**src/rtl/if_fetch_unit.sv**
```systemverilog
// Instruction-fetch front end: owns the PC, issues req/gnt/rvalid fetches,
// buffers returned words in order, and redirects or replays on jump/flush.
module if_fetch_unit #(
  parameter int                    ADDR_WIDTH = 32,
  parameter logic [ADDR_WIDTH-1:0] RESET_PC   = '0,
  parameter int                    DEPTH      = 2
) (
  input  logic                  clk,
  input  logic                  rst_n,
  input  logic                  jump_en_i,
  input  logic [ADDR_WIDTH-1:0] jump_addr_i,
  input  logic                  pipeline_flush_i,
  output logic                  imem_req_o,
  output logic [ADDR_WIDTH-1:0] imem_addr_o,
  input  logic                  imem_gnt_i,
  input  logic                  imem_rvalid_i,
  input  logic [31:0]           imem_rdata_i,
  output logic                  inst_valid_o,
  input  logic                  inst_ready_i,
  output logic [31:0]           inst_o,
  output logic [ADDR_WIDTH-1:0] inst_addr_o
);

  localparam int PTR_W = $clog2(DEPTH);
  localparam int CNT_W = $clog2(DEPTH + 1);
  // Stale responses can outlive several redirects, so give the in-flight
  // counters headroom beyond DEPTH.
  localparam int OUT_W = CNT_W + 4;

  typedef struct packed {
    logic [ADDR_WIDTH-1:0] addr;
    logic [31:0]           data;
    logic                  data_ok;
  } entry_t;

  entry_t                q [DEPTH];
  logic [ADDR_WIDTH-1:0] pc;
  logic [PTR_W-1:0]      head;
  logic [PTR_W-1:0]      tail;
  logic [PTR_W-1:0]      fill_ptr;
  logic [CNT_W-1:0]      alloc_count;
  logic [OUT_W-1:0]      outstanding;
  logic [OUT_W-1:0]      discard_cnt;

  logic redirect;
  logic alloc;
  logic rvalid_ok;
  logic drop;
  logic fill;
  logic pop;

  assign redirect     = jump_en_i | pipeline_flush_i;
  assign imem_req_o   = rst_n & (alloc_count < CNT_W'(DEPTH)) & ~redirect;
  assign imem_addr_o  = pc;
  assign alloc        = imem_req_o & imem_gnt_i;
  // A response with nothing in flight is a protocol error and is ignored.
  assign rvalid_ok    = imem_rvalid_i & (outstanding != '0);
  assign drop         = rvalid_ok & (discard_cnt != '0);
  assign fill         = rvalid_ok & (discard_cnt == '0);
  assign inst_valid_o = q[head].data_ok & ~redirect;
  assign pop          = inst_valid_o & inst_ready_i;
  assign inst_o       = q[head].data;
  assign inst_addr_o  = q[head].addr;

  always_ff @(posedge clk or negedge rst_n) begin
    if (!rst_n) begin
      pc          <= RESET_PC;
      head        <= '0;
      tail        <= '0;
      fill_ptr    <= '0;
      alloc_count <= '0;
      outstanding <= '0;
      discard_cnt <= '0;
      // NOTE: the queue storage is reset because inst_o/inst_addr_o are read
      // straight from the head entry and must show zero out of reset.
      for (int i = 0; i < DEPTH; i++) q[i] <= '0;
    end else begin
      // NOTE: all state here uses non-blocking assignments so every read below
      // sees the pre-edge value, matching the combinational decode above.
      outstanding <= outstanding + OUT_W'(alloc) - OUT_W'(rvalid_ok);
      if (redirect) begin
        if (jump_en_i)
          pc <= {jump_addr_i[ADDR_WIDTH-1:2], 2'b00};
        else if (alloc_count != '0)
          pc <= q[head].addr;
        head        <= '0;
        tail        <= '0;
        fill_ptr    <= '0;
        alloc_count <= '0;
        discard_cnt <= outstanding - OUT_W'(rvalid_ok);
        for (int i = 0; i < DEPTH; i++) q[i].data_ok <= 1'b0;
      end else begin
        if (alloc) begin
          q[tail].addr    <= pc;
          q[tail].data_ok <= 1'b0;
          tail            <= tail + 1'b1;
          pc              <= pc + ADDR_WIDTH'(4);
        end
        if (fill) begin
          q[fill_ptr].data    <= imem_rdata_i;
          q[fill_ptr].data_ok <= 1'b1;
          fill_ptr            <= fill_ptr + 1'b1;
        end
        // Popped slot loses data_ok so an empty queue never reads as valid.
        if (pop) begin
          q[head].data_ok <= 1'b0;
          head            <= head + 1'b1;
        end
        if (drop) discard_cnt <= discard_cnt - 1'b1;
        alloc_count <= alloc_count + CNT_W'(alloc) - CNT_W'(pop);
      end
    end
  end

endmodule

```
**config.mk**
```make
export PLATFORM = asap7
export DESIGN_NAME = if_fetch_unit
export DESIGN_NICKNAME = d
export VERILOG_FILES = /design/src/rtl/if_fetch_unit.sv
export SDC_FILE = /design/constraint.sdc
export NUM_CORES = 1
export LEC_CHECK = 0
export ABC_AREA = 1
export BUFFER_PORTS_ARGS = -buffer_cell BUFx4_ASAP7_75t_R
export CORE_UTILIZATION = 40
export CORNER = BC
export CTS_BUF_LIST = BUFx8_ASAP7_75t_R
export DETAILED_ROUTE_END_ITERATION = 16
export HOLD_SLACK_MARGIN = 12.0
export PLACE_DENSITY = 0.67
export REMOVE_ABC_BUFFERS = 1
export SLEW_MARGIN = 10
export SYNTH_ARGS = -nofsm -noshare
export SYNTH_HDL_FRONTEND = slang
export SYNTH_SLANG_ARGS = --single-unit
```
**constraint.sdc**
```tcl
# times in ps, capacitances in fF
create_clock -name clk -period 395 [get_ports clk]
set_clock_uncertainty 20 [all_clocks]
set_input_delay 19.75 -clock clk [delete_from_list [all_inputs] [get_ports clk]]
set_output_delay 19.75 -clock clk [all_outputs]
set_load 10 [all_outputs]
```
**asap7_excerpts/config.mk**
```make
# Some lines of asap7/config.mk
# The design's config.mk overrides what is set with ?=.
export DONT_USE_CELLS          = *x1p*_ASAP7* *xp*_ASAP7*
export DONT_USE_CELLS          += SDF* ICG*
export IO_PLACER_H             ?= M4
export IO_PLACER_V             ?= M5
export PLACE_DENSITY ?= 0.60
export MIN_ROUTING_LAYER       ?= M2
export MIN_CLK_ROUTING_LAYER   ?= M4
export MAX_ROUTING_LAYER       ?= M7
```
**asap7_excerpts/tech.lef**
```lef
# Some lines of asap7/lef/asap7_tech_1x_201209.lef
LAYER M1
  TYPE ROUTING ;
  DIRECTION VERTICAL ;
  PITCH 0.036 ;
  WIDTH 0.018 ;
END M1
LAYER M2
  TYPE ROUTING ;
  DIRECTION HORIZONTAL ;
  WIDTH 0.018 ;
  PITCH 0.045 0.036 ;
END M2
LAYER M3
  TYPE ROUTING ;
  DIRECTION VERTICAL ;
  PITCH 0.036 ;
  WIDTH 0.018 ;
END M3
LAYER M4
  TYPE ROUTING ;
  DIRECTION HORIZONTAL ;
  PITCH 0.048 ;
  WIDTH 0.024 ;
END M4
LAYER M5
  TYPE ROUTING ;
  DIRECTION VERTICAL ;
  PITCH 0.048 ;
  WIDTH 0.024 ;
END M5
LAYER M6
  TYPE ROUTING ;
  DIRECTION HORIZONTAL ;
  PITCH 0.064 ;
  WIDTH 0.032 ;
END M6
LAYER M7
  TYPE ROUTING ;
  DIRECTION VERTICAL ;
  PITCH 0.064 ;
  WIDTH 0.032 ;
  TYPE ROUTING ;
  DIRECTION VERTICAL ;
END M7
# Some lines of asap7/lef/asap7sc7p5t_28_R_1x_220121a.lef
SITE asap7sc7p5t
  CLASS CORE ;
  SIZE 0.054 BY 0.270 ;
END asap7sc7p5t
```
**asap7_excerpts/setRC.tcl**
```tcl
# Some lines of asap7/setRC.tcl
# Resistance in kohm and capacitance in fF, per um of wire. Final timing uses extracted values instead.
set_layer_rc -layer M2 -resistance 4.62311E-02 -capacitance 1.84542E-01
set_layer_rc -layer M3 -resistance 3.63251E-02 -capacitance 1.53955E-01
set_layer_rc -layer M4 -resistance 2.03083E-02 -capacitance 1.89434E-01
set_layer_rc -layer M5 -resistance 1.93005E-02 -capacitance 1.71593E-01
set_layer_rc -layer M6 -resistance 1.18619E-02 -capacitance 1.76146E-01
set_layer_rc -layer M7 -resistance 1.25311E-02 -capacitance 1.47030E-01
set_wire_rc -signal -resistance 3.23151E-02 -capacitance 1.73323E-01
set_wire_rc -clock -resistance 5.13971E-02 -capacitance 1.44549E-01
```
**asap7_excerpts/cells.lib**
```liberty
/* An excerpt, not the whole library; the values are those that the flow read. It holds, for a
   selection of cell families, the type with the most instances after synthesis of the first run. It
   also covers part of the worst setup path after synthesis of the first run. Delay tables are given
   for some arcs of that path, cut to the rows and columns near its slews and loads. Of an arc's
   conditions, only those that set its delay on the path are kept. All files have the units and
   conditions of the first. Other cells, attributes and tables are omitted. */
/* asap7/lib/NLDM/asap7sc7p5t_INVBUF_RVT_FF_nldm_220122.lib.gz */
library (asap7sc7p5t_INVBUF_RVT_FF_nldm_211120) {
  delay_model : table_lookup;
  capacitive_load_unit (1,ff);
  leakage_power_unit : "1pW";
  time_unit : "1ps";
  voltage_unit : "1V";
  input_threshold_pct_fall : 50;
  input_threshold_pct_rise : 50;
  nom_temperature : 0;
  nom_voltage : 0.77;
  output_threshold_pct_fall : 50;
  output_threshold_pct_rise : 50;
  slew_lower_threshold_pct_fall : 10;
  slew_lower_threshold_pct_rise : 10;
  slew_upper_threshold_pct_fall : 90;
  slew_upper_threshold_pct_rise : 90;
  operating_conditions (PVT_0P77V_0C) {
    process : 1;
    temperature : 0;
    voltage : 0.77;
  }
  lu_table_template (delay_template_7x7_x1) {
    variable_1 : input_net_transition;
    variable_2 : total_output_net_capacitance;
  }
  cell (BUFx4f_ASAP7_75t_R) {
    area : 0.11664;
    pin (Y) {
      direction : output;
      function : "A";
      timing () {
        related_pin : "A";
        timing_sense : positive_unate;
        timing_type : combinational;
        cell_fall (delay_template_7x7_x1) {
          index_1 ("10, 20, 40");
          index_2 ("2.88, 5.76, 11.52");
          values ( \
            "14.5053, 16.6978, 20.4654", \
            "17.5658, 19.7144, 23.497", \
            "22.1217, 24.4244, 28.3201" \
          );
        }
      }
    }
    pin (A) {
      direction : input;
      capacitance : 1.08995;
    }
  }
  cell (INVx1_ASAP7_75t_R) {
    area : 0.04374;
    leakage_power () {
      value : 32.6162;
    }
    pin (Y) {
      direction : output;
      function : "!A";
    }
    pin (A) {
      direction : input;
      capacitance : 0.683716;
    }
  }
}
/* asap7/lib/NLDM/asap7sc7p5t_SIMPLE_RVT_FF_nldm_211120.lib.gz */
library (asap7sc7p5t_SIMPLE_RVT_FF_nldm_250407) {
  lu_table_template (delay_template_7x7) {
    variable_1 : input_net_transition;
    variable_2 : total_output_net_capacitance;
  }
  cell (FAx1_ASAP7_75t_R) {
    area : 0.20412;
    pin (CON) {
      direction : output;
      function : "(!A * !B) + (!A * !CI) + (!B * !CI)";
      timing () {
        related_pin : "CI";
        timing_sense : negative_unate;
        timing_type : combinational;
        when : "(!A * B)";
        cell_rise (delay_template_7x7) {
          index_1 ("5, 10, 20");
          index_2 ("1.44, 2.88");
          values ( \
            "17.357, 24.9282", \
            "18.8075, 26.4331", \
            "21.8717, 29.5052" \
          );
        }
      }
    }
    pin (SN) {
      direction : output;
      function : "(A * B * !CI) + (A * !B * CI) + (!A * B * CI) + (!A * !B * !CI)";
    }
    pin (A) {
      direction : input;
      capacitance : 2.04328;
    }
    pin (B) {
      direction : input;
      capacitance : 2.24198;
    }
    pin (CI) {
      direction : input;
      capacitance : 1.65129;
    }
  }
  cell (NAND2x1_ASAP7_75t_R) {
    area : 0.08748;
    cell_leakage_power : 73.0228;
    leakage_power () {
      value : 73.0228;
    }
    pin (Y) {
      direction : output;
      function : "(!A) + (!B)";
    }
    pin (A) {
      direction : input;
      capacitance : 1.07898;
    }
    pin (B) {
      direction : input;
      capacitance : 1.08055;
    }
  }
  cell (NAND2x2_ASAP7_75t_R) {
    area : 0.1458;
    pin (Y) {
      direction : output;
      function : "(!A) + (!B)";
      timing () {
        related_pin : "A";
        timing_sense : negative_unate;
        timing_type : combinational;
        cell_rise (delay_template_7x7) {
          index_1 ("5, 10, 20");
          index_2 ("2.88, 5.76");
          values ( \
            "9.71987, 13.6363", \
            "11.3785, 15.3199", \
            "14.6549, 18.7669" \
          );
        }
      }
    }
    pin (A) {
      direction : input;
      capacitance : 2.09909;
    }
    pin (B) {
      direction : input;
      capacitance : 2.22176;
    }
  }
  cell (NOR2x1_ASAP7_75t_R) {
    area : 0.08748;
    cell_leakage_power : 45.8729;
    leakage_power () {
      value : 45.8729;
    }
    pin (Y) {
      direction : output;
      function : "(!A * !B)";
      timing () {
        related_pin : "B";
        timing_sense : negative_unate;
        timing_type : combinational;
        cell_fall (delay_template_7x7) {
          index_1 ("10, 20");
          index_2 ("0.72, 1.44, 2.88, 5.76");
          values ( \
            "7.09374, 9.07232, 12.5792, 19.3799", \
            "8.81029, 11.4265, 15.6103, 22.5113" \
          );
        }
      }
    }
    pin (A) {
      direction : input;
      capacitance : 1.08944;
    }
    pin (B) {
      direction : input;
      capacitance : 1.10419;
    }
  }
  cell (XOR2x2_ASAP7_75t_R) {
    area : 0.16038;
    pin (Y) {
      direction : output;
      function : "(A * !B) + (!A * B)";
      timing () {
        related_pin : "A";
        timing_sense : non_unate;
        timing_type : combinational;
        cell_rise (delay_template_7x7) {
          index_1 ("10, 20, 40, 80");
          index_2 ("1.44, 2.88");
          values ( \
            "24.9618, 27.5928", \
            "27.5547, 30.1879", \
            "31.3886, 34.001", \
            "37.0121, 39.6316" \
          );
        }
      }
    }
    pin (A) {
      direction : input;
      capacitance : 0.995826;
    }
    pin (B) {
      direction : input;
      capacitance : 1.08174;
    }
  }
}
/* asap7/lib/NLDM/asap7sc7p5t_SEQ_RVT_FF_nldm_220123.lib */
library (asap7sc7p5t_SEQ_RVT_FF_nldm_220123) {
  cell (DFFASRHQNx1_ASAP7_75t_R) {
    area : 0.37908;
    leakage_power () {
      value : 190.671;
    }
    pin (QN) {
      direction : output;
      function : "IQN";
    }
    pin (CLK) {
      direction : input;
      capacitance : 0.503152;
    }
    pin (D) {
      direction : input;
      capacitance : 0.623429;
    }
    pin (RESETN) {
      direction : input;
      capacitance : 0.802909;
    }
    pin (SETN) {
      direction : input;
      capacitance : 1.16446;
    }
    ff (IQN,IQNN) {
      clear : "!SETN";
      clocked_on : "CLK";
      next_state : "!D";
      preset : "!RESETN";
    }
  }
}
```
# ---- The excerpt's cells in the synthesized netlist of the first run
# cell_type count area_um2
set synth_cell_usage {}
lappend synth_cell_usage {DFFASRHQNx1 179 67.855}
lappend synth_cell_usage {INVx1 156 6.823}
lappend synth_cell_usage {NOR2x1 147 12.860}
lappend synth_cell_usage {NAND2x1 124 10.848}
lappend synth_cell_usage {XOR2x2 18 2.887}
lappend synth_cell_usage {NAND2x2 5 0.729}
lappend synth_cell_usage {BUFx4f 2 0.233}
lappend synth_cell_usage {FAx1 1 0.204}
lappend synth_cell_usage {{other types (27)} 517 53.859}
lappend synth_cell_usage {total 1149 156.298}

# ---- Worst setup path after synthesis of the first run, arc by arc
# No wires, ideal clock.
dict set report synth_path_start {
  kind {reg-to-reg}
  launch_clk_at_ps 0.0
}
# cell_type pins edges input_slew_ps load_fF cell_delay_ps
set synth_path_arcs {}
lappend synth_path_arcs {DFFASRHQNx1 CLK->QN rise->fall 0.0 3.13 46.1}
lappend synth_path_arcs {BUFx4f A->Y fall->fall 28.0 7.61 22.8}
lappend synth_path_arcs {NAND2x2 A->Y fall->rise 13.4 3.46 13.3}
lappend synth_path_arcs {NOR2x1 B->Y rise->fall 16.6 1.09 9.5}
lappend synth_path_arcs {AOI21x1 A2->Y fall->rise 13.5 10.70 35.1}
lappend synth_path_arcs {XOR2x2 A->Y rise->rise 66.1 2.02 36.1}
lappend synth_path_arcs {NOR2x1 B->Y rise->fall 11.6 1.65 10.0}
lappend synth_path_arcs {FAx1 CI->CON fall->rise 14.2 1.77 21.8}
lappend synth_path_arcs {INVx1 A->Y rise->fall 38.3 0.51 8.2}
lappend synth_path_arcs {AO32x1 A3->Y fall->fall 10.4 1.00 24.0}
lappend synth_path_arcs {XOR2x2 A->Y fall->rise 10.5 0.62 23.6}
dict set report synth_capture {
  arrival_ps 250.5
  required_ps 360.3
  slack_ps 109.8
}

==> results of run 1 <==
[where the power goes]
group	switching [mW]	total (mW)	internal [mW]	leakage, nW
clock	0.266	0.510	0.245	3.73
sequential	0.117	0.867	0.750	20.8
combinational	0.749	1.31	0.563	86.3
[final cells by class]
type	count	area, um2
Inverter	159	7.07
Clock buffer	20	3.50
Multi-Input combinational cell	735	75.1
Tap cell	144	4.20
Timing Repair Buffer	519	43.2
Sequential cell	179	67.9
Clock inverter	12	1.17
Fill cell	1975	173
Tie cell	179	7.83
[logic make-up (layout without fill, tap and decap cells)]
family          after synthesis  after routing  synth area share (%)
other cells                   1            179                0.0280
xor+xnor                     19             19                  1.95
fa+ha+maj                     1              1                 0.131
compound gates              353            353                  24.6
flops                       179            179                  43.4
simple gates                362            362                  21.3
buf+inv                     234            710                  8.55
[layout by cell type, fill, tap and decap left out, types with 2 or more instances in the layout]
cell | netlist | routed
AND2x2 | 40 | 40
AND3x1 | 13 | 13
AND4x1 | 3 | 3
AO21x1 | 118 | 118
AO22x1 | 11 | 11
AOI21x1 | 21 | 21
AOI221x1 | 14 | 14
AOI22x1 | 13 | 13
BUFx2 | 61 | 336
BUFx3 | 8 | 13
BUFx4 | 0 | 166
BUFx6f | 1 | 4
BUFx8 | 0 | 20
DFFASRHQNx1 | 179 | 179
INVx1 | 156 | 155
INVx2 | 1 | 5
INVx3 | 0 | 4
INVx4 | 2 | 4
INVx5 | 0 | 2
NAND2x1 | 124 | 123
NAND2x2 | 5 | 6
NAND3x1 | 11 | 11
NOR2x1 | 147 | 147
NOR3x1 | 5 | 5
OA21x2 | 76 | 76
OAI21x1 | 97 | 97
OR2x2 | 5 | 5
OR4x1 | 7 | 7
TIEHIx1 | 1 | 179
XOR2x2 | 18 | 18
[worst paths after layout]
path / from / end / slack [ps]
setup / recovery: head / inst_addr_o[25] / 43
hold / removal: inst_ready_i / q[65] / 14
setup reg to reg: outstanding[1] / q[73] / 62
hold reg to reg: q[122] / q[122] / 28
max in group asynchronous: rst_n / q[5] / 283
min in group asynchronous: rst_n / q[63] / 14
[sequential cells by signal (all words and copies together), names as in the netlist]
register and flops:
tail 1, fill_ptr 1, outstanding 6, discard_cnt 6, q 130, head 1
imem_addr_o 32, alloc_count 2
[layer usage]
| metal | up-vias | wire length [um] | GRT usage [%] |
|---|---|---|---|
| M4 | 95 | 361 | 2.74 |
| M5 | 2 | 89 | 2.18 |
| M2 | 6996 | 1380 | 22.3 |
| M3 | 753 | 1850 | 19.7 |
| M6 | 0 | 0 | 0 |
| M7 | - | 0 | 0 |
| M1 | 4784 | - | - |
[worst max-delay path, delay by kind of cell (launching register included)]
kind / cells / cell delay, ps
buffers and inverters: 2 / 65
flip-flops: 1 / 53
AND/OR/NAND/NOR: 1 / 30
AO/OA/AOI/OAI: 1 / 25
[through the flow]
| step | TNS, ps | worst slack, ps | total power [mW] | util [%] | instance area [um2] |
|---|---|---|---|---|---|
| after global routing | 0 | 42.2 | 2.77 | 54.8 | 210 |
| after floorplan | -13731 | -269 | 1.80 | - | 158 |
| after global placement | 0 | 77.7 | 2.06 | 47.2 | 181 |
| after detailed placement | 0 | 78.4 | 2.06 | 47.2 | 181 |
| after CTS | 0 | 67.7 | 2.69 | 54.5 | 209 |
| final | 0 | 43.4 | 2.69 | 54.8 | 210 |
==> qor.yml, run 1 <==
outcome: "completed"
synth_top_cells_by_count: "DFFASRHQNx1, INVx1, NOR2x1"
first_iter_violations: 184
period_share_pct: 89.0
via_count: 12630
overflow: 0
area_delta_synth_final_pct: 34.3
ir_drop_mv: 3.71
fin_nets: 1862
path_max_fanout: 113
syn_area_um2: 156
maximum_number_of_pins_on_one_net_before_global_route_repair: 114
netlist_cell_types: 35
floorplan.io_pins: 169
avgSynthCellArea_um2: 0.136
postCtsHoldBufs: 324
timing.critical_path.from_type: "register"
timing.final.setup_violations: 0
critPathKind: "register to output pin"
ys_warn_count: 1
timing.reg2reg.worst_path_depth: 10
cts_max_level: 4
setup.worst_path.end_class: "output pin"
cts_root_buf: "BUFx8"
detail_route.vias_per_cell: 6.49
cts.repair_timing.setup_buffer_count: 0
synth_top_area_share_pct: 43.4
grt_pass1_wl_mm: 5.98
grtUsageTotal_pct: 9.62
fp.dieH_um: 21.8
synth.yosys.seq_area_share_pct: 43.4
slew-limit-headroom_pct: 10.2
arrival_ps: 312
coreArea_um2: 383
drc: 0
drt-total-wl_mm: 3.68
max_clock_freq_mhz: 2840
hold_critical_path_depth: 7
synth_top_area_cell: "DFFASRHQNx1"
layout-drive-gt1-share_pct: 38.9
worst_ep_required_ps: 355
die_w_um: 21.8
crit_path_max_incr_delay_ps: 53
dp.final_hpwl_mm: 2.33
grt_setup_unrepaired: "false"
cp_cell_sequence: "BUFx6f -> NOR2x1 -> AO21x1 -> BUFx4"
firstDrtPassIters: 4
cts-buffers-inserted: 17
hold_slack_ps: 14.1
first_global_vias: 11873
wire_per_inst_um: 1.89
min-delay-path-class: "input port to register"
critical_path.slowest_cell: "DFFASRHQNx1"
p_leak_nw: 111
placed_cells_incl_taps: 1579
placement_rows: 72
timing.max_cap.violations: 0
ys_ff_latch: 179
fin_cells: 1947
routability_cong: 0.548
worst_skew_pair.late_latency_ps: 53
cts.repair.resized: 0
clkSinkCount: 179
clkTransAtPathRegs_ps: 15
finalMaxSlewViolations: 0
drt.antenna.violating_nets: 0
postSynthCellCount: 1149
tritoncts: "built"
postSynth.asyncResetShare_pct: 100
yosys.cell_count.top_type: "DFFASRHQNx1"
clockBufferDepth: 2
fp.dieArea_um2: 474
ys.flop_type: "DFFASRHQNx1"
fin_crit_ps: 352
finalHoldViolCount: 0
cellPowerDensity_nw_per_um2: 12800
insertedDiodeCount: 0
synth.area.top_cells: "DFFASRHQNx1, NOR2x1, OAI21x1"
worst_slew_pin_slew_ps: 287
initial_utilization_pct: 40.8
placement.io_buffers: 166
Power figures use the tool's default switching activity.
==> run 2, diff against run 1 <==
--- a/config.mk
+++ b/config.mk
@@ -6,12 +6,12 @@
 export NUM_CORES = 1
 export LEC_CHECK = 0
 export ABC_AREA = 1
-export BUFFER_PORTS_ARGS = -buffer_cell BUFx4_ASAP7_75t_R
+export BUFFER_PORTS_ARGS = -buffer_cell BUFx2_ASAP7_75t_R
 export CORE_UTILIZATION = 40
 export CORNER = BC
 export CTS_BUF_LIST = BUFx8_ASAP7_75t_R
 export DETAILED_ROUTE_END_ITERATION = 16
-export HOLD_SLACK_MARGIN = 12.0
+export HOLD_SLACK_MARGIN = 3.0
 export PLACE_DENSITY = 0.67
 export REMOVE_ABC_BUFFERS = 1
 export SLEW_MARGIN = 10
==> run 2 against run 1 <==
Against the previous run: clock power shrank 1%; critical path type is now register to register; final cell count shrank 1.3%; largest cell class unchanged; register-to-register slack is essentially flat; flip-flop and latch count is the same; critical path depth grew 7; non-clock buffer count shrank 26; die area is the same; cell area shrank 3.3%; first-iteration DRC count shrank 23%; wire length grew 0.14%; largest power group unchanged.
==> qor.yml, run 2 (same netlist as run 1, synthesis figures left out) <==
worst_ep_required_ps: 411  # +56 ps
filler_cell_count: 1967  # -0.41%
outcome: "completed"
p_leak_nw: 105  # -5.7%
path_max_fanout: 22  # -81%
min-delay-path-class: "input port to async pin"
timing.max_cap.violations: 0  # unchanged
clkTransAtPathRegs_ps: 14  # about the same
postCtsHoldBufs: 309  # -4.6%
ir_drop_mv: 3.74  # +0.82%
die_w_um: 21.8  # unchanged
placement_rows: 72  # unchanged
fp.dieH_um: 21.8  # unchanged
cts.repair.resized: 0  # unchanged
fin_nets: 1836  # -1.4%
fp.dieArea_um2: 474  # unchanged
floorplan.io_pins: 169  # unchanged
cts_root_buf: "BUFx8"
timing.critical_path.from_type: "register"
firstDrtPassIters: 4  # unchanged
period_share_pct: 84.6  # -4.4 points
tritoncts: "built"
overflow: 0  # unchanged
worst_slew_pin_slew_ps: 197  # -90.2 ps
drc: 0  # unchanged
drt.antenna.violating_nets: 0  # unchanged
arrival_ps: 350  # +38 ps
drt-total-wl_mm: 3.69  # +0.14%
critPathKind: "register to register"
cts.repair_timing.setup_buffer_count: 0  # unchanged
worst_skew_pair.late_latency_ps: 52  # about the same
detail_route.vias_per_cell: 6.49  # about the same
dr_wl_m4_um: 351  # -2.8%
slew-limit-headroom_pct: 38.4  # +28 points
first_iter_violations: 142  # -23%
first_global_vias: 11871  # -0.017%
wirelength_m2_mm: 1.37  # -1.0%
top_register_by_number_of_flip_flops: "q"
layout.cells.most_common: "BUFx2"
finalMaxSlewViolations: 0  # unchanged
layout.cells.most_common_list: "BUFx2, DFFASRHQNx1, TIEHIx1, INVx1, NOR2x1"
setup.worst_path.end_class: "register"
insertedDiodeCount: 0  # unchanged
cts-buffers-inserted: 17  # unchanged
hold_slack_ps: 5.13  # -9.01 ps
maximum_number_of_pins_on_one_net_before_global_route_repair: 118  # +3.5%
area_delta_synth_final_pct: 29.9
routability_cong: 0.552  # +0.73%
fin_crit_ps: 334  # -17.5 ps
initial_utilization_pct: 40.8  # unchanged
max_clock_freq_mhz: 2990  # +5.2%
clkSinkCount: 179  # unchanged
grt_setup_unrepaired: "false"
placement.io_buffers: 166  # unchanged
timing.final.setup_violations: 0  # unchanged
grt_pass1_wl_mm: 5.91  # -1.3%
coreArea_um2: 383  # unchanged
finalHoldViolCount: 0  # unchanged
m3_wirelength_mm: 1.89  # +2.0%
cellPowerDensity_nw_per_um2: 12900  # +0.32%
totalPowerFinal_mw: 2.61  # -3.0%
wire_per_inst_um: 1.92  # +1.5%
via_count: 12461  # -1.3%
dp.final_hpwl_mm: 2.39  # +2.5%
layout-drive-gt1-share_pct: 37.9  # -1.1 points
cts_max_level: 4  # unchanged
grtUsageTotal_pct: 9.57  # -0.043 points
utilization_after_layout_pct: 53.0  # -1.8 points
clockBufferDepth: 2  # unchanged
largest_register_ff_count: 130  # unchanged
run 2: final timing paths:
check / to / slack [ps] / from / cells after the start
worst max-delay path: q[87] / 61 / outstanding[1] / 11
max in group asynchronous: q[10] / 283 / rst_n / 5
worst max register to register: q[87] / 61 / outstanding[1] / 11
worst min register to register: q[128] / 28 / q[128] / 2
min in group clk: imem_addr_o[10] / 7 / jump_addr_i[10] / 6
worst min-delay path: q[63] / 5 / rst_n / 5
run 2: area by class of cell:
type / count / area, um2 / share of cell area, %
inverter: 159 / 7.07 / 3.48
multi-input combinational: 735 / 75.1 / 37.0
clock inverter: 11 / 0.744 / 0.366
clock buffer: 21 / 3.67 / 1.81
tie: 179 / 7.83 / 3.86
tap: 144 / 4.20 / 2.07
sequential: 179 / 67.9 / 33.4
timing repair buffer: 493 / 36.5 / 18.0
run 2: metal layers:
| metal | global-route usage (%) | part of all wire (%) |
|---|---|---|
| M7 | 0 | 0 |
| M6 | 0 | 0 |
| M5 | 2.18 | 2.1 |
| M4 | 2.71 | 9.5 |
| M3 | 20.0 | 51 |
| M2 | 21.8 | 37 |
run 2: stage by stage:
step	setup slack [ps]	setup TNS (ps)	cells	cell area (um2)
CTS	62.2	0	1921	203
global placement	80.3	0	1580	176
finish	60.9	0	1921	203
floorplan	-269	-13731	1252	158
global route	52.0	0	1921	203
detailed placement	77.4	0	1580	176
run 2: power by group:
| part | switching (mW) | internal, mW |
|---|---|---|
| logic | 0.749 | 0.488 |
| clock network | 0.253 | 0.251 |
| registers | 0.118 | 0.750 |
run 2: critical path, stage by stage (launching register included):
cell and delay, ps:
DFFASRHQNx1 71, NAND2x2 26, NOR2x1 12, AOI21x1 37, INVx4 15, NOR2x2 17
NAND2x2 12, INVx4 8, NAND2x2 30, BUFx3 35, OAI21x1 11, BUFx2 14
==> run 3, diff against run 2 <==
--- a/config.mk
+++ b/config.mk
@@ -12,7 +12,7 @@
 export CTS_BUF_LIST = BUFx8_ASAP7_75t_R
 export DETAILED_ROUTE_END_ITERATION = 16
 export HOLD_SLACK_MARGIN = 3.0
-export PLACE_DENSITY = 0.67
+export PLACE_DENSITY = 0.69
 export REMOVE_ABC_BUFFERS = 1
 export SLEW_MARGIN = 10
 export SYNTH_ARGS = -nofsm -noshare
==> constraint.sdc (replaced) <==
# times in ps, capacitances in fF
create_clock -name clk -period 290 [get_ports clk]
set_clock_uncertainty 20 [all_clocks]
set_input_delay 14.5 -clock clk [delete_from_list [all_inputs] [get_ports clk]]
set_output_delay 14.5 -clock clk [all_outputs]
set_load 10 [all_outputs]
==> run 3 against run 2 <==
Against the previous run: the run now ends with negative hold slack, max-slew violations, negative setup slack unresolved; wire length shrank 1.1%; setup slack lost 75 ps; clock-buffer cell count is the same; combinational power grew 41%; critical endpoint is now q[75].
==> qor.yml, run 3 (same netlist as run 1, synthesis figures left out) <==
drt-total-wl_mm: 3.65  # -1.1%
hold_slack_ps: -0.410  # -5.54 ps
maximum_number_of_pins_on_one_net_before_global_route_repair: 128  # +8.5%
worst_ep_required_ps: 336  # -75 ps
placement_rows: 72  # unchanged
die_w_um: 21.8  # unchanged
finalHoldViolCount: 1  # +1
detail_route.vias_per_cell: 6.49  # about the same
grt_pass1_wl_mm: 5.92  # +0.25%
insertedDiodeCount: 0  # unchanged
drt.antenna.violating_nets: 0  # unchanged
slew-limit-headroom_pct: -58.3  # -97 points
final_cell_area_um2: 206  # +1.5%
cellPowerDensity_nw_per_um2: 17400  # +36%
timing.reg2reg.worst_path_depth: 10  # -1
p_leak_nw: 108  # +3.5%
via_count: 12636  # +1.4%
totalPowerFinal_mw: 3.59  # +38%
initial_utilization_pct: 40.8  # unchanged
dpl-instance-area_um2: 178  # +1.2%
outcome: "finished with violations"
m3_usage_pct: 20.3  # +0.29 points
timing.critical_path.from_type: "input port"
layout_setup_ws_ps: -13.8  # -74.7 ps
filler_cell_count: 1947  # -1.0%
arrival_ps: 350  # about the same
global_route_m2_utilization_pct: 21.2  # -0.61 points
dp_worst_setup_slack_ps: 28.7  # -48.7 ps
utilization_after_layout_pct: 53.7  # +0.77 points
worst_skew_pair.late_latency_ps: 50  # -2 ps
fin_crit_ps: 304
largest_register_ff_count: 130  # unchanged
fp.dieArea_um2: 474  # unchanged
area_delta_synth_final_pct: 31.8
fp.dieH_um: 21.8  # unchanged
wire_per_inst_um: 1.87  # -2.5%
tritoncts: "built"
grt_busiest_layer: "M2"
violations: "negative hold slack, max-slew violations, negative setup slack"
ir_drop_mv: 4.83  # +29%
clkTransAtPathRegs_ps: 13  # about the same
firstDrtPassIters: 4  # unchanged
first_global_vias: 12010  # +1.2%
drc: 0  # unchanged
worst_slew_pin_slew_ps: 507  # +309 ps
critPathKind: "input port to async pin"
cts_max_level: 4  # unchanged
coreArea_um2: 383  # unchanged
fin_cells: 1948  # +1.4%
routability_cong: 0.552  # unchanged
placement.io_buffers: 166  # unchanged
layout-drive-gt1-share_pct: 39.0  # +1.2 points
overflow: 0  # unchanged
floorplan.io_pins: 169  # unchanged
path_max_fanout: 127  # +480%
m4_usage_pct: 2.83  # +0.12 points
timing.max_cap.violations: 0  # unchanged
placed_cells_incl_taps: 1599  # +1.2%
setup.worst_path.end_class: "async pin"
cts_root_buf: "BUFx8"
finalMaxSlewViolations: 91  # +91
clockBufferDepth: 2  # unchanged
top_register_by_number_of_flip_flops: "q"
max_clock_freq_mhz: 3290
layout.cells.most_common_list: "BUFx2, DFFASRHQNx1, TIEHIx1, INVx1, NOR2x1"
grtUsageTotal_pct: 9.54  # -0.037 points
fin_nets: 1866  # +1.6%
period_share_pct: 105
min-delay-path-class: "input port to async pin"
cts-buffers-inserted: 17  # unchanged
layout.cells.most_common: "BUFx2"
dp.final_hpwl_mm: 2.40  # +0.17%
grt_setup_unrepaired: "false"
first_iter_violations: 262  # +85%
timing.final.setup_violations: 37  # +37
clkSinkCount: 179  # unchanged
[run 3: critical path, cell delays in order]
cell and delay [ps]:
BUFx2 10, BUFx2 12, BUFx2 12, BUFx4 19, BUFx6f 24, BUFx3 80
[run 3: final cells by class]
| class | instances | area [um2] | area share (%) |
|---|---|---|---|
| multi-input combinational | 735 | 75.1 | 36.5 |
| sequential | 179 | 67.9 | 33.0 |
| timing repair buffer | 523 | 39.5 | 19.2 |
| tie | 179 | 7.83 | 3.80 |
| inverter | 159 | 7.07 | 3.43 |
| tap | 144 | 4.20 | 2.04 |
| clock buffer | 21 | 3.67 | 1.78 |
| clock inverter | 8 | 0.656 | 0.319 |
[run 3: power by group]
group | leakage (nW) | internal, mW | switching, mW | total (mW)
registers | 20.8 | 1.02 | 0.125 | 1.15
logic | 83.7 | 0.697 | 1.06 | 1.75
clock network | 3.67 | 0.341 | 0.343 | 0.684
[run 3: worst paths after layout]
| check | from | endpoint | slack [ps] |
|---|---|---|---|
| min in group clk | jump_addr_i[4] | imem_addr_o[4] | 7 |
| min reg2reg | q[126] | q[126] | 28 |
| max in group clk | head | inst_o[23] | 2 |
| min | rst_n | outstanding[0] | -0.4 |
| max | rst_n | q[75] | -14 |
| max reg2reg | discard_cnt[1] | q[86] | 7 |
[run 3: metrics by stage]
| stage | TNS, ps | hold WS [ps] |
|---|---|---|
| final | -228 | -0.410 |
| after global routing | 0 | 3.15 |
| after CTS | 0 | 3.11 |
| after detailed placement | 0 | 0.619 |
| after global placement | 0 | 0.420 |
| after floorplan | -33913 | -22.4 |
[run 3: what timing repair did]
item / in CTS / in global routing
setup buffers: 0 / 3
endpoints found under the hold margin: 182 / 0
resized for setup: 0 / 1
hold buffers: 317 / 0
endpoints found under the setup margin: 0 / 12
[run 3: routing by layer]
metal  part of all wire [%]  wire (um)
M6                        0          0
M3                       51       1880
M7                        0          0
M2                       36       1320
M4                       10        368
M5                      2.3         84
